--- config.mk ---
export PLATFORM = asap7
export DESIGN_NAME = fp_acc_seq
export DESIGN_NICKNAME = d
export VERILOG_FILES = /design/src/rtl/fp_acc_seq.sv
export SDC_FILE = /design/constraint.sdc
export NUM_CORES = 1
export LEC_CHECK = 0
export ABC_AREA = 1
export BUFFER_PORTS_ARGS = -buffer_cell BUFx3_ASAP7_75t_R
export CAP_MARGIN = 20
export CORE_MARGIN = 0.75
export CORE_UTILIZATION = 55
export CORNER = WC
export DETAILED_ROUTE_END_ITERATION = 10
export PLACE_DENSITY = 0.72
export RECOVER_POWER = 100
export SLEW_MARGIN = 5
export SYNTH_ARGS = -nofsm -noshare
export SYNTH_HDL_FRONTEND = slang
export SYNTH_SLANG_ARGS = --single-unit
--- constraint.sdc ---
# times in ps, capacitances in fF
create_clock -name i_clk -period 1620 [get_ports i_clk]
set_input_delay 162 -clock i_clk [delete_from_list [all_inputs] [get_ports i_clk]]
set_output_delay 162 -clock i_clk [all_outputs]
set_load 10 [all_outputs]
--- src/rtl/fp_acc_seq.sv ---
// Multi-cycle floating-point adder/accumulator: pairwise add (mode 0) or run sum (mode 1), truncating, exceptions flush to zero.
// Result 4 cycles after accept (ALIGN, ADD, NORM, OUT); one beat in flight, so in_ready drops until IDLE; OUT holds under out_ready=0.
module fp_acc_seq #(
  parameter int EXP_W = 8,
  parameter int MAN_W = 23,
  parameter int CNT_W = 8,
  localparam int W = 1 + EXP_W + MAN_W
) (
  input  logic             i_clk,
  input  logic             i_rst_n,
  input  logic             i_mode,
  input  logic             i_in_valid,
  output logic             o_in_ready,
  input  logic [W-1:0]     i_a,
  input  logic [W-1:0]     i_b,
  input  logic             i_last,
  output logic             o_out_valid,
  input  logic             i_out_ready,
  output logic [W-1:0]     o_out,
  output logic             o_ex,
  output logic [CNT_W-1:0] o_cnt
);

  typedef enum logic [2:0] {S_IDLE, S_ALIGN, S_ADD, S_NORM, S_OUT} state_t;

  typedef struct packed {
    logic             s;
    logic [EXP_W-1:0] e;
    logic [MAN_W-1:0] m;
  } fp_t;

  localparam int               LZ_W    = $clog2(MAN_W + 2);
  localparam logic [EXP_W-1:0] EXP_MAX = '1;
  localparam logic [EXP_W-1:0] SH_MAX  = EXP_W'(MAN_W + 1);

  state_t r_state, w_state_nxt;

  logic             r_first, r_mode, r_end;
  fp_t              r_opa, r_opb, r_acc;
  logic             r_ex;
  logic [CNT_W-1:0] r_cnt;

  logic             r_big_s, r_sub;
  logic [EXP_W-1:0] r_big_e;
  logic [MAN_W:0]   r_big_m, r_sml_m;

  logic [MAN_W+1:0] r_sum;
  logic [EXP_W-1:0] r_sum_e;
  logic             r_sum_s;

  fp_t              r_out;
  logic             r_out_ex;
  logic [CNT_W-1:0] r_out_cnt;

  always_ff @(posedge i_clk) begin
    if (!i_rst_n) r_state <= S_IDLE;
    else          r_state <= w_state_nxt;
  end

  always_comb begin
    w_state_nxt = r_state;
    o_in_ready  = 1'b0;
    o_out_valid = 1'b0;
    case (r_state)
      S_IDLE: begin
        o_in_ready = 1'b1;
        if (i_in_valid) w_state_nxt = S_ALIGN;
      end
      S_ALIGN: w_state_nxt = S_ADD;
      S_ADD:   w_state_nxt = S_NORM;
      S_NORM:  w_state_nxt = r_end ? S_OUT : S_IDLE;
      S_OUT: begin
        o_out_valid = 1'b1;
        if (i_out_ready) w_state_nxt = S_IDLE;
      end
      default: w_state_nxt = S_IDLE;
    endcase
  end

  // Mode is sampled only on the first beat of a run.
  logic w_accept, w_mode_eff, w_run_end;
  assign w_accept   = i_in_valid & o_in_ready;
  assign w_mode_eff = r_first ? i_mode : r_mode;
  assign w_run_end  = !w_mode_eff | i_last;

  logic             w_a_big, w_inf;
  logic [MAN_W:0]   w_a_m, w_b_m, w_sml_m, w_sml_sh;
  logic [EXP_W-1:0] w_sml_e, w_diff;

  always_comb begin
    w_a_m    = (r_opa.e == '0) ? '0 : {1'b1, r_opa.m};
    w_b_m    = (r_opb.e == '0) ? '0 : {1'b1, r_opb.m};
    w_a_big  = {r_opa.e, w_a_m} >= {r_opb.e, w_b_m};
    w_sml_m  = w_a_big ? w_b_m   : w_a_m;
    w_sml_e  = w_a_big ? r_opb.e : r_opa.e;
    w_diff   = (w_a_big ? r_opa.e : r_opb.e) - w_sml_e;
    w_sml_sh = (w_diff > SH_MAX) ? '0 : (w_sml_m >> w_diff);
    w_inf    = (r_opa.e == EXP_MAX) | (r_opb.e == EXP_MAX);
  end

  logic [LZ_W-1:0]  w_lz;
  logic [MAN_W-1:0] w_frac;
  logic [EXP_W+1:0] w_exp_n;
  logic             w_zero, w_uf, w_ovf;
  fp_t              w_res;

  always_comb begin
    w_lz = '0;
    for (int i = 0; i <= MAN_W; i++) begin
      if (r_sum[i]) w_lz = LZ_W'(MAN_W - i);
    end
  end

  // Exponent carried two bits wide so underflow shows as a set MSB.
  always_comb begin
    if (r_sum[MAN_W+1]) begin
      w_frac  = r_sum[MAN_W:1];
      w_exp_n = {2'b00, r_sum_e} + (EXP_W+2)'(1);
    end else begin
      w_frac  = MAN_W'(r_sum[MAN_W:0] << w_lz);
      w_exp_n = {2'b00, r_sum_e} - (EXP_W+2)'(w_lz);
    end
    w_zero = (r_sum == '0);
    w_uf   = w_exp_n[EXP_W+1] | (w_exp_n == '0);
    w_ovf  = !w_zero && !w_uf && (w_exp_n >= {2'b00, EXP_MAX});
    if (w_zero || w_uf || w_ovf) w_res = '0;
    else                         w_res = {r_sum_s, w_exp_n[EXP_W-1:0], w_frac};
  end

  always_ff @(posedge i_clk) begin
    if (!i_rst_n) begin
      r_first   <= 1'b1;
      r_mode    <= 1'b0;
      r_end     <= 1'b0;
      r_opa     <= '0;
      r_opb     <= '0;
      r_acc     <= '0;
      r_ex      <= 1'b0;
      r_cnt     <= '0;
      r_big_s   <= 1'b0;
      r_sub     <= 1'b0;
      r_big_e   <= '0;
      r_big_m   <= '0;
      r_sml_m   <= '0;
      r_sum     <= '0;
      r_sum_e   <= '0;
      r_sum_s   <= 1'b0;
      r_out     <= '0;
      r_out_ex  <= 1'b0;
      r_out_cnt <= '0;
    end else begin
      case (r_state)
        S_IDLE: if (w_accept) begin
          r_first <= w_run_end;
          r_mode  <= w_mode_eff;
          r_end   <= w_run_end;
          r_opa   <= i_a;
          r_opb   <= !w_mode_eff ? i_b : (r_first ? '0 : r_acc);
          if (r_first) begin
            r_ex  <= 1'b0;
            r_cnt <= CNT_W'(1);
          end else if (r_cnt != '1) begin
            r_cnt <= r_cnt + CNT_W'(1);
          end
        end
        S_ALIGN: begin
          r_big_s <= w_a_big ? r_opa.s : r_opb.s;
          r_sub   <= r_opa.s ^ r_opb.s;
          r_big_e <= w_a_big ? r_opa.e : r_opb.e;
          r_big_m <= w_a_big ? w_a_m : w_b_m;
          r_sml_m <= w_sml_sh;
          if (w_inf) r_ex <= 1'b1;
        end
        S_ADD: begin
          r_sum   <= r_sub ? ({1'b0, r_big_m} - {1'b0, r_sml_m})
                           : ({1'b0, r_big_m} + {1'b0, r_sml_m});
          r_sum_e <= r_big_e;
          r_sum_s <= r_big_s;
        end
        S_NORM: begin
          if (r_end) begin
            r_out     <= (r_ex | w_ovf) ? '0 : w_res;
            r_out_ex  <= r_ex | w_ovf;
            r_out_cnt <= r_cnt;
          end else begin
            r_acc <= w_res;
            if (w_ovf) r_ex <= 1'b1;
          end
        end
        default: ;
      endcase
    end
  end

  assign o_out = r_out;
  assign o_ex  = r_out_ex;
  assign o_cnt = r_out_cnt;

endmodule

==> results.toml, run 1 <==
[status]
status = "complete, but fails checks"
violations = "slew limit"

[setup_path]
reg2reg_slack_ps = 184
worstPathRequired_ps = 1715
crit_fanout = 23
cp-end-kind = "flop"
r2r-end = "r_sml_m[0]"
r2r_start = "r_opa[27]"
startpoint = "r_opa[27]"
crit_arrival_ps = 1530
slowest_stage = "NAND2x1"
slowest_delay_ps = 176
crit_end = "r_sml_m[0]"
reg2regPathDepth = 27
worst_setup_path_start_kind = "flop"
path_class = "reg -> reg"

[cells_and_area]
multi_input_area_um2 = 182
final_common_cell = "INVx1"
design_area_um2 = 292
fillerInstances = 2739
drive_above_1_share_pct = 26.1
final_nets = 2574
areaGrowthSynthToFinish_pct = 4.43
diodes = 0
final_cell_mix = "349 x INVx1, 285 x OA21x2, 284 x NAND2x1"
regArea_um2 = 71.2

[sta]
setup_ws_ps = 184
finalHoldViolations = 0
min_period_ps = 1436
worst-slew-pin-transition_ps = 635
final.period_utilization_pct = 88.6
fin_skew_ps = 14.2
fmax_mhz = 697
finalSetupViolCount = 0
rsz0062_at_grt = "no"
drv_slew = 201
slew_headroom_pct = -98.6
tns_ps = 0

[global_route]
grt_pass1_wl_um = 10000
track_usage_pct = 13.4
first_global_vias = 18800
grt_max_degree = 65
overflow = 0

[die]
ios = 113
coreArea_um2 = 505
die_h_um = 24.1
rows = 83
die_w_um = 24.1
start_util_pct = 55.5
dieArea_um2 = 579

[power_and_ir_drop]
power.density_nw_per_um2 = 3230
pwr-share-seq_pct = 18.4
leakagePower_nw = 3580
clock_power_share_pct = 13.0
p_sw_mw = 0.449
switching_share_pct = 47.5
power_frac_comb_pct = 68.5
cell_internal_pwr_mw = 0.492
peakVddDrop_uv = 1560

[clock_network]
cts_resized = 0
hold_buffers = 0
clockBufferDepth = 3
htree_levels = 1
cts_tree = "done"
cts-root-buf = "BUFx8"
clk_pin_slew_ps = 27
cts_sinks = 244
numCtsBuffers = 17
post-cts-setup-buffers = 0
clk_latency_ps = 128

[placed_design]
place_congestion = 0.614
portBuffers = 112
place_ws_ps = 312
placedInstanceArea_um2 = 286
dpl.hpwl_um = 5070

[detailed_routing]
route.m4.wl_um = 575
drc = 0
wl_per_cell_um = 2.45
wl_m3_um = 3330
via_count = 21000
post_drt_via_cell_ratio = 7.85
finalWirelength_um = 6540
ant_nets = 0
drt_iter0_drc = 549
drt_pass1_iterations = 4
wl_m2_um = 2510

[logic_synthesis]
seq_area_frac_synth_pct = 25.4
ys_types = 41
synthCells = 2481
synth_seq_cells = 244
ys_warn_count = 1
ys_async_sr_fraction_pct = 0
synth.avg_cell_area_um2 = 0.113
synth_area_um2 = 280
synth_top_flop_cell = "DFFHQNx1"
syn-num-nets = 2559

[hold_path]
hp-class = "in -> reg"

[job]
cap_violations = 0
-- worst max-delay path, delay by kind of cell, from the launching register on --
kind | cells | cell delay (ps)
and+or+nand+nor | 9 | 512
buffers and inverters | 4 | 170
DFF | 1 | 100
AOI/OAI and AO/OA | 13 | 533
xor gates and xnor gates | 1 | 71
-- power by group through the flow --
| stage | clock (mW) | sequential (mW) | combinational (mW) |
|---|---|---|---|
| finish | 0.123 | 0.174 | 0.648 |
| detailed placement | 0 | 0.179 | 0.643 |
| floorplan | 0 | 0.177 | 0.578 |
| CTS | 0.124 | 0.174 | 0.645 |
| global placement | 0 | 0.179 | 0.639 |
| global route | 0.128 | 0.175 | 0.676 |
-- routing by layer --
layer / track usage [%] / vias to the layer above / part of all wire, %
M2: 31.5 / 11600 / 38
M7: 0 / - / 0
M6: 0 / 0 / 0
M1: - / 8151 / -
M5: 2.11 / 2 / 2.0
M4: 2.37 / 111 / 8.8
M3: 28.4 / 1125 / 51
-- cell type report --
| class | count | share of cell area [%] |
|---|---|---|
| clock buffers | 23 | 2.17 |
| well taps | 166 | 1.66 |
| repair buffers | 142 | 3.90 |
| inverters | 353 | 5.30 |
| multi-input cells | 1738 | 62.2 |
| clock inverters | 7 | 0.384 |
| flip-flops and latches | 244 | 24.3 |
-- worst min-delay path by stage --
stage                  from       end  slack, ps  cells past startpoint
floorplan              r_ex      r_ex         75                      1
global placement    r_sum_s   r_sum_s         78                      1
detailed placement  r_sum_s   r_sum_s         80                      1
CTS                  i_a[8]  r_opa[8]         66                      2
global route         i_a[4]  r_opa[4]         62                      2
finish               i_a[8]  r_opa[8]         67                      2
-- state kept, by name (all words and copies together) (netlist names) --
name / count
r_big_e: 8
o_ex: 1
r_sml_m: 24
r_opb: 32
r_mode: 1
o_out: 32
r_ex: 1
r_big_s: 1
r_sum_s: 1
r_sub: 1
r_opa: 32
r_sum_e: 8
o_cnt: 8
r_cnt: 8
r_first: 1
r_state: 3
r_big_m: 24
r_sum: 25
r_acc: 32
r_end: 1
-- synthesized netlist by cell type (21+ instances only) --
| cell type | number | area, µm² |
|---|---|---|
| AND2x2 | 90 | 7.87 |
| AND3x1 | 39 | 3.41 |
| AO21x1 | 202 | 17.7 |
| AO22x1 | 42 | 5.51 |
| AOI21x1 | 235 | 27.4 |
| BUFx2 | 135 | 9.84 |
| DFFHQNx1 | 244 | 71.2 |
| INVx1 | 352 | 15.4 |
| NAND2x1 | 283 | 24.8 |
| NAND3x1 | 44 | 7.06 |
| NOR2x1 | 193 | 16.9 |
| NOR3x1 | 23 | 3.69 |
| OA21x2 | 285 | 29.1 |
| OAI21x1 | 129 | 15.0 |
| OR3x1 | 21 | 1.84 |
| XOR2x2 | 47 | 7.54 |
-- kinds of logic after synthesis --
kind of cell / Yosys count / synth area share, %
XOR/XNOR: 60 / 3.44
flip-flops: 244 / 25.4
AO/OA/AOI/OAI: 926 / 35.5
adder cells (fa/ha/maj): 14 / 0.865
AND/OR/NAND/NOR: 738 / 25.2
buffers and inverters: 499 / 9.53
-- per-stage QoR --
step	cells	hold slack (ps)	total power [mW]	util [%]
after floorplan	2481	75.4	0.754	-
after global placement	2643	78.3	0.818	56.6
after detailed placement	2643	79.5	0.822	56.6
after CTS	2673	65.8	0.943	58.1
after global routing	2673	62.4	0.978	57.9
final	2673	66.6	0.945	57.9
No activity file was read; power rests on OpenSTA's default activity.
==> run 2: changes to the inputs <==
--- a/config.mk
+++ b/config.mk
@@ -8,11 +8,12 @@
 export ABC_AREA = 1
 export BUFFER_PORTS_ARGS = -buffer_cell BUFx3_ASAP7_75t_R
 export CAP_MARGIN = 20
+export CORE_ASPECT_RATIO = 1.75
 export CORE_MARGIN = 0.75
-export CORE_UTILIZATION = 55
+export CORE_UTILIZATION = 50
 export CORNER = WC
 export DETAILED_ROUTE_END_ITERATION = 10
-export PLACE_DENSITY = 0.72
+export PLACE_DENSITY = 0.66
 export RECOVER_POWER = 100
 export SLEW_MARGIN = 5
 export SYNTH_ARGS = -nofsm -noshare
==> run 2 against run 1 <==
Net effect: the flow still finishes with violations (slew limit); sequential power hardly changed; clock power is 14% lower; sequential share of layout area is 0.12 points lower; register-to-register slack better by 43 ps; critical path type unchanged; critical endpoint unchanged.
==> results.toml, run 2 (synthesized netlist as in run 1, its figures left out) <==
[sta]
min_period_ps = 1393
slew_headroom_pct = -124
fin_skew_ps = 16.0
finalSetupViolCount = 0
setup_ws_ps = 227
worst-slew-pin-transition_ps = 718
final.period_utilization_pct = 86.0
whs_ps = 68.7
tns_ps = 0
rsz0062_at_grt = "no"
finalHoldViolations = 0
fmax_mhz = 718
drv_slew = 304

[setup_path]
reg2reg_slack_ps = 227
reg2regPathDepth = 27
cp-end-kind = "flop"
r2r-end = "r_sml_m[0]"
crit_arrival_ps = 1471
worst_setup_path_start_kind = "flop"
path_class = "reg -> reg"
crit_fanout = 32
worstPathRequired_ps = 1698
r2r_start = "r_opa[26]"

[global_route]
overflow = 0
grt_max_degree = 77
track_usage_pct = 12.7
first_global_vias = 19300
grt_pass1_wl_um = 10300

[die]
start_util_pct = 50.4
dieArea_um2 = 636
coreArea_um2 = 555
die_w_um = 19.4
rows = 115
ios = 113
die_h_um = 32.8

[clock_network]
cts_resized = 0
clk_latency_ps = 125
cts-root-buf = "BUFx8"
clockBufferDepth = 3
cts_sinks = 244
htree_levels = 1
hold_buffers = 0
numCtsBuffers = 15
clk_pin_slew_ps = 28
cts_tree = "done"
post-cts-setup-buffers = 0

[detailed_routing]
via_count = 20500
finalWirelength_um = 6750
drt_iter0_drc = 311
drt_pass1_iterations = 4
post_drt_via_cell_ratio = 7.48
drc = 0
wl_per_cell_um = 2.47
ant_nets = 0

[power_and_ir_drop]
power_frac_comb_pct = 69.7
pwr-share-seq_pct = 18.8
leakagePower_nw = 3570
finalPower_mw = 0.927
peakVddDrop_uv = 1260
power.density_nw_per_um2 = 3160
switching_share_pct = 48.2
p_sw_mw = 0.447
cell_internal_pwr_mw = 0.477
clock_power_share_pct = 11.5

[cells_and_area]
drive_above_1_share_pct = 26.2
regArea_um2 = 71.2
fillerInstances = 3080
final_cell_mix = "348 x INVx1, 285 x OA21x2, 284 x NAND2x1"
final_common_cell = "INVx1"
final_nets = 2576
final_cell_count_no_fill = 2737
multi_input_area_um2 = 182
areaGrowthSynthToFinish_pct = 4.93
diodes = 0

[status]
violations = "slew limit"
status = "complete, but fails checks"

[placed_design]
place_congestion = 0.606
dpl.hpwl_um = 5460
portBuffers = 112
place_ws_ps = 373
place_inst = 2711

[hold_path]
hp-class = "in -> reg"
hold-path-endpoint = "r_opa[13]"
worstHoldStart = "i_a[13]"
hold_depth = 2

[job]
cap_violations = 0
run 2: worst max-delay path by stage:
stage / start / endpoint / slack [ps] / depth (start not counted)
after floorplan: r_sub / r_sum[23] / 485 / 28
after global placement: r_opb[30] / r_sml_m[4] / 382 / 27
after detailed placement: r_opa[27] / r_sml_m[4] / 373 / 27
after CTS: r_opb[28] / r_sml_m[0] / 355 / 28
after global routing: r_opa[26] / r_sml_m[0] / 167 / 27
final: r_opa[26] / r_sml_m[0] / 227 / 27
run 2: critical path, cell delays in order (launching register included):
cell and delay (ps):
DFFHQNx1 101, NAND2x1 42, NOR2x1 55, NAND2x1 172, NAND2x1 74, INVx1 58
NAND2x1 21, AO21x1 43, OAI21x1 32, INVx1 23, OAI21x1 15, AOI21x1 19
OAI21x1 110, NOR2x2 50, OAI21x1 41, AOI21x1 29, OAI21x1 37, AOI21x1 27
AOI21x1 24, BUFx3 84, NAND2x1 45, NAND2x1 40, AOI21x1 38, OAI21x1 44
NAND3x1 30, AOI21x1 26, NAND2x1 22, AOI21x1 19
run 2: cell type report:
type                    instances  area share [%]
repair buffers                146            4.00
multi-input cells            1738            62.0
clock buffers                  18            1.62
inverters                     353            5.28
flip-flops and latches        244            24.2
well taps                     230            2.28
clock inverters                 8           0.635
run 2: power by group through the flow:
stage	clock network (mW)	registers, mW	logic, mW
after floorplan	0	0.177	0.578
after global placement	0	0.179	0.639
after detailed placement	0	0.179	0.645
after CTS	0.107	0.174	0.646
after global routing	0.112	0.175	0.676
final	0.106	0.174	0.646
run 2: stage by stage:
stage / cell area (µm²) / utilization [%]
after floorplan: 280 / -
after global placement: 288 / 51.9
after detailed placement: 288 / 51.9
after CTS: 295 / 53.1
after global routing: 294 / 52.9
final: 294 / 52.9
run 2: routing by layer:
metal / vias up / wire, µm / track usage (%)
M2: 11300 / 2260 / 24.3
M7: - / 4 / 0.0613
M3: 830 / 3820 / 30.6
M1: 8153 / - / -
M6: 2 / 11 / 0.197
M4: 143 / 330 / 1.12
M5: 2 / 330 / 4.40
==> run 3: changes to the inputs <==
--- a/config.mk
+++ b/config.mk
@@ -13,6 +13,7 @@
 export CORE_UTILIZATION = 50
 export CORNER = WC
 export DETAILED_ROUTE_END_ITERATION = 10
+export GPL_TIMING_DRIVEN = 0
 export PLACE_DENSITY = 0.66
 export RECOVER_POWER = 100
 export SLEW_MARGIN = 5
==> run 3 against run 2 <==
Net effect: the run now ends clean; flip-flop and latch count unchanged; power increased by 3.3%; final area rose by 2.8%; core utilization up 1.5 points; non-clock buffer count increased by 112; clock-buffer cell count up 3; register-to-register slack better by 85 ps; clock skew grew 0.36 ps; maximum frequency is 6.5% higher; first-iteration DRC count is 7.7% higher.
==> results.toml, run 3 (synthesized netlist as in run 1, its figures left out) <==
[cells_and_area]
areaGrowthSynthToFinish_pct = 7.86
final_common_cell = "INVx1"
drive_above_1_share_pct = 29.1
final_cell_mix = "352 x INVx1, 285 x OA21x2, 284 x NAND2x1"
final_nets = 2688
diodes = 0
utilization_pct = 54.4
design_area_um2 = 302
final_cell_count_no_fill = 2847

[detailed_routing]
via_count = 21500
drt_iter0_drc = 335
drt_pass1_iterations = 4
wl_per_cell_um = 2.68
ant_nets = 0
drc = 0
finalWirelength_um = 7640
post_drt_via_cell_ratio = 7.55

[power_and_ir_drop]
leakagePower_nw = 3720
peakVddDrop_uv = 1280
finalPower_mw = 0.957
power.density_nw_per_um2 = 3170

[job]
cap_violations = 0

[die]
rows = 115
coreArea_um2 = 555
dieArea_um2 = 636
ios = 113
die_h_um = 32.8
start_util_pct = 50.4
die_w_um = 19.4

[placed_design]
place_ws_ps = 390
dpl.hpwl_um = 6520
placedInstanceArea_um2 = 296
place_inst = 2823
place_congestion = 0.626
portBuffers = 112

[setup_path]
reg2regPathDepth = 27
crit_arrival_ps = 1396
crit_fanout = 10
cp-end-kind = "flop"
worstPathRequired_ps = 1708
worst_setup_path_start_kind = "flop"
path_class = "reg -> reg"

[sta]
drv_slew = 0
finalHoldViolations = 0
rsz0062_at_grt = "no"
whs_ps = 71.0
fmax_mhz = 764
setup_ws_ps = 312
slew_headroom_pct = 44.8
tns_ps = 0
min_period_ps = 1308
worst-slew-pin-transition_ps = 177
finalSetupViolCount = 0
final.period_utilization_pct = 80.7
fin_skew_ps = 16.4

[clock_network]
clockBufferDepth = 3
cts_tree = "done"
clk_pin_slew_ps = 25
post-cts-setup-buffers = 0
hold_buffers = 0
cts_resized = 0
htree_levels = 1
cts_sinks = 244
cts-root-buf = "BUFx8"
clk_latency_ps = 125
numCtsBuffers = 15

[hold_path]
hold_depth = 3
hp-class = "in -> reg"

[global_route]
overflow = 0
first_global_vias = 19700
track_usage_pct = 14.2
grt_max_degree = 25
grt_pass1_wl_um = 11200

[status]
status = "finished clean"
## run 3: cell count changes in the layout (fill, tap and decap cells not counted), sizes merged
| cell | previous run | this run |
|---|---|---|
| CKINVDC | 4 | 1 |
| BUF | 164 | 279 |
| INV | 357 | 355 |
## run 3: area by class of cell
type / instances / area, µm²
fillers: 3091 / 253
multi-input cells: 1738 / 182
flip-flops and latches: 244 / 71.2
inverters: 353 / 15.5
plain buffers: 146 / 11.0
repair buffers: 112 / 9.16
well taps: 230 / 6.71
clock buffers: 21 / 5.93
clock inverters: 3 / 0.539
## run 3: where the power goes
part	switching [mW]	internal, mW
sequential	0.0119	0.162
clock	0.0507	0.0620
combinational	0.397	0.270
## run 3: final timing paths
path	start	end	slack [ps]
setup / recovery	r_opa[27]	r_sml_m[0]	312
hold reg to reg	r_ex	r_ex	79
hold / removal	i_a[31]	r_opa[31]	71
setup reg to reg	r_opa[27]	r_sml_m[0]	312
## run 3: routing by layer
metal	GRT usage, %	vias up	wire [µm]
M7	0.0963	-	5
M6	0	2	1
M5	4.34	4	340
M4	1.19	163	391
M3	36.0	1020	4470
M2	26.2	11900	2440
M1	-	8374	-
## run 3: worst max-delay path, cell delays in order, from the launching register on
cell	delay (ps)
DFFHQNx1	103
NAND2x1	42
NOR2x1	57
NAND2x1	71
BUFx2	78
NAND2x1	47
INVx1	39
NOR2x1	27
OR4x1	66
NOR2x1	25
INVx1	19
OAI21x1	34
AOI21x1	54
BUFx2	75
OAI21x1	45
AOI21x1	36
OAI21x1	37
AOI21x1	28
AOI21x1	54
BUFx2	74
NAND2x1	39
NAND2x1	39
AOI21x1	38
OAI21x1	37
NAND3x1	28
AOI21x1	24
NAND2x1	26
AOI21x1	21
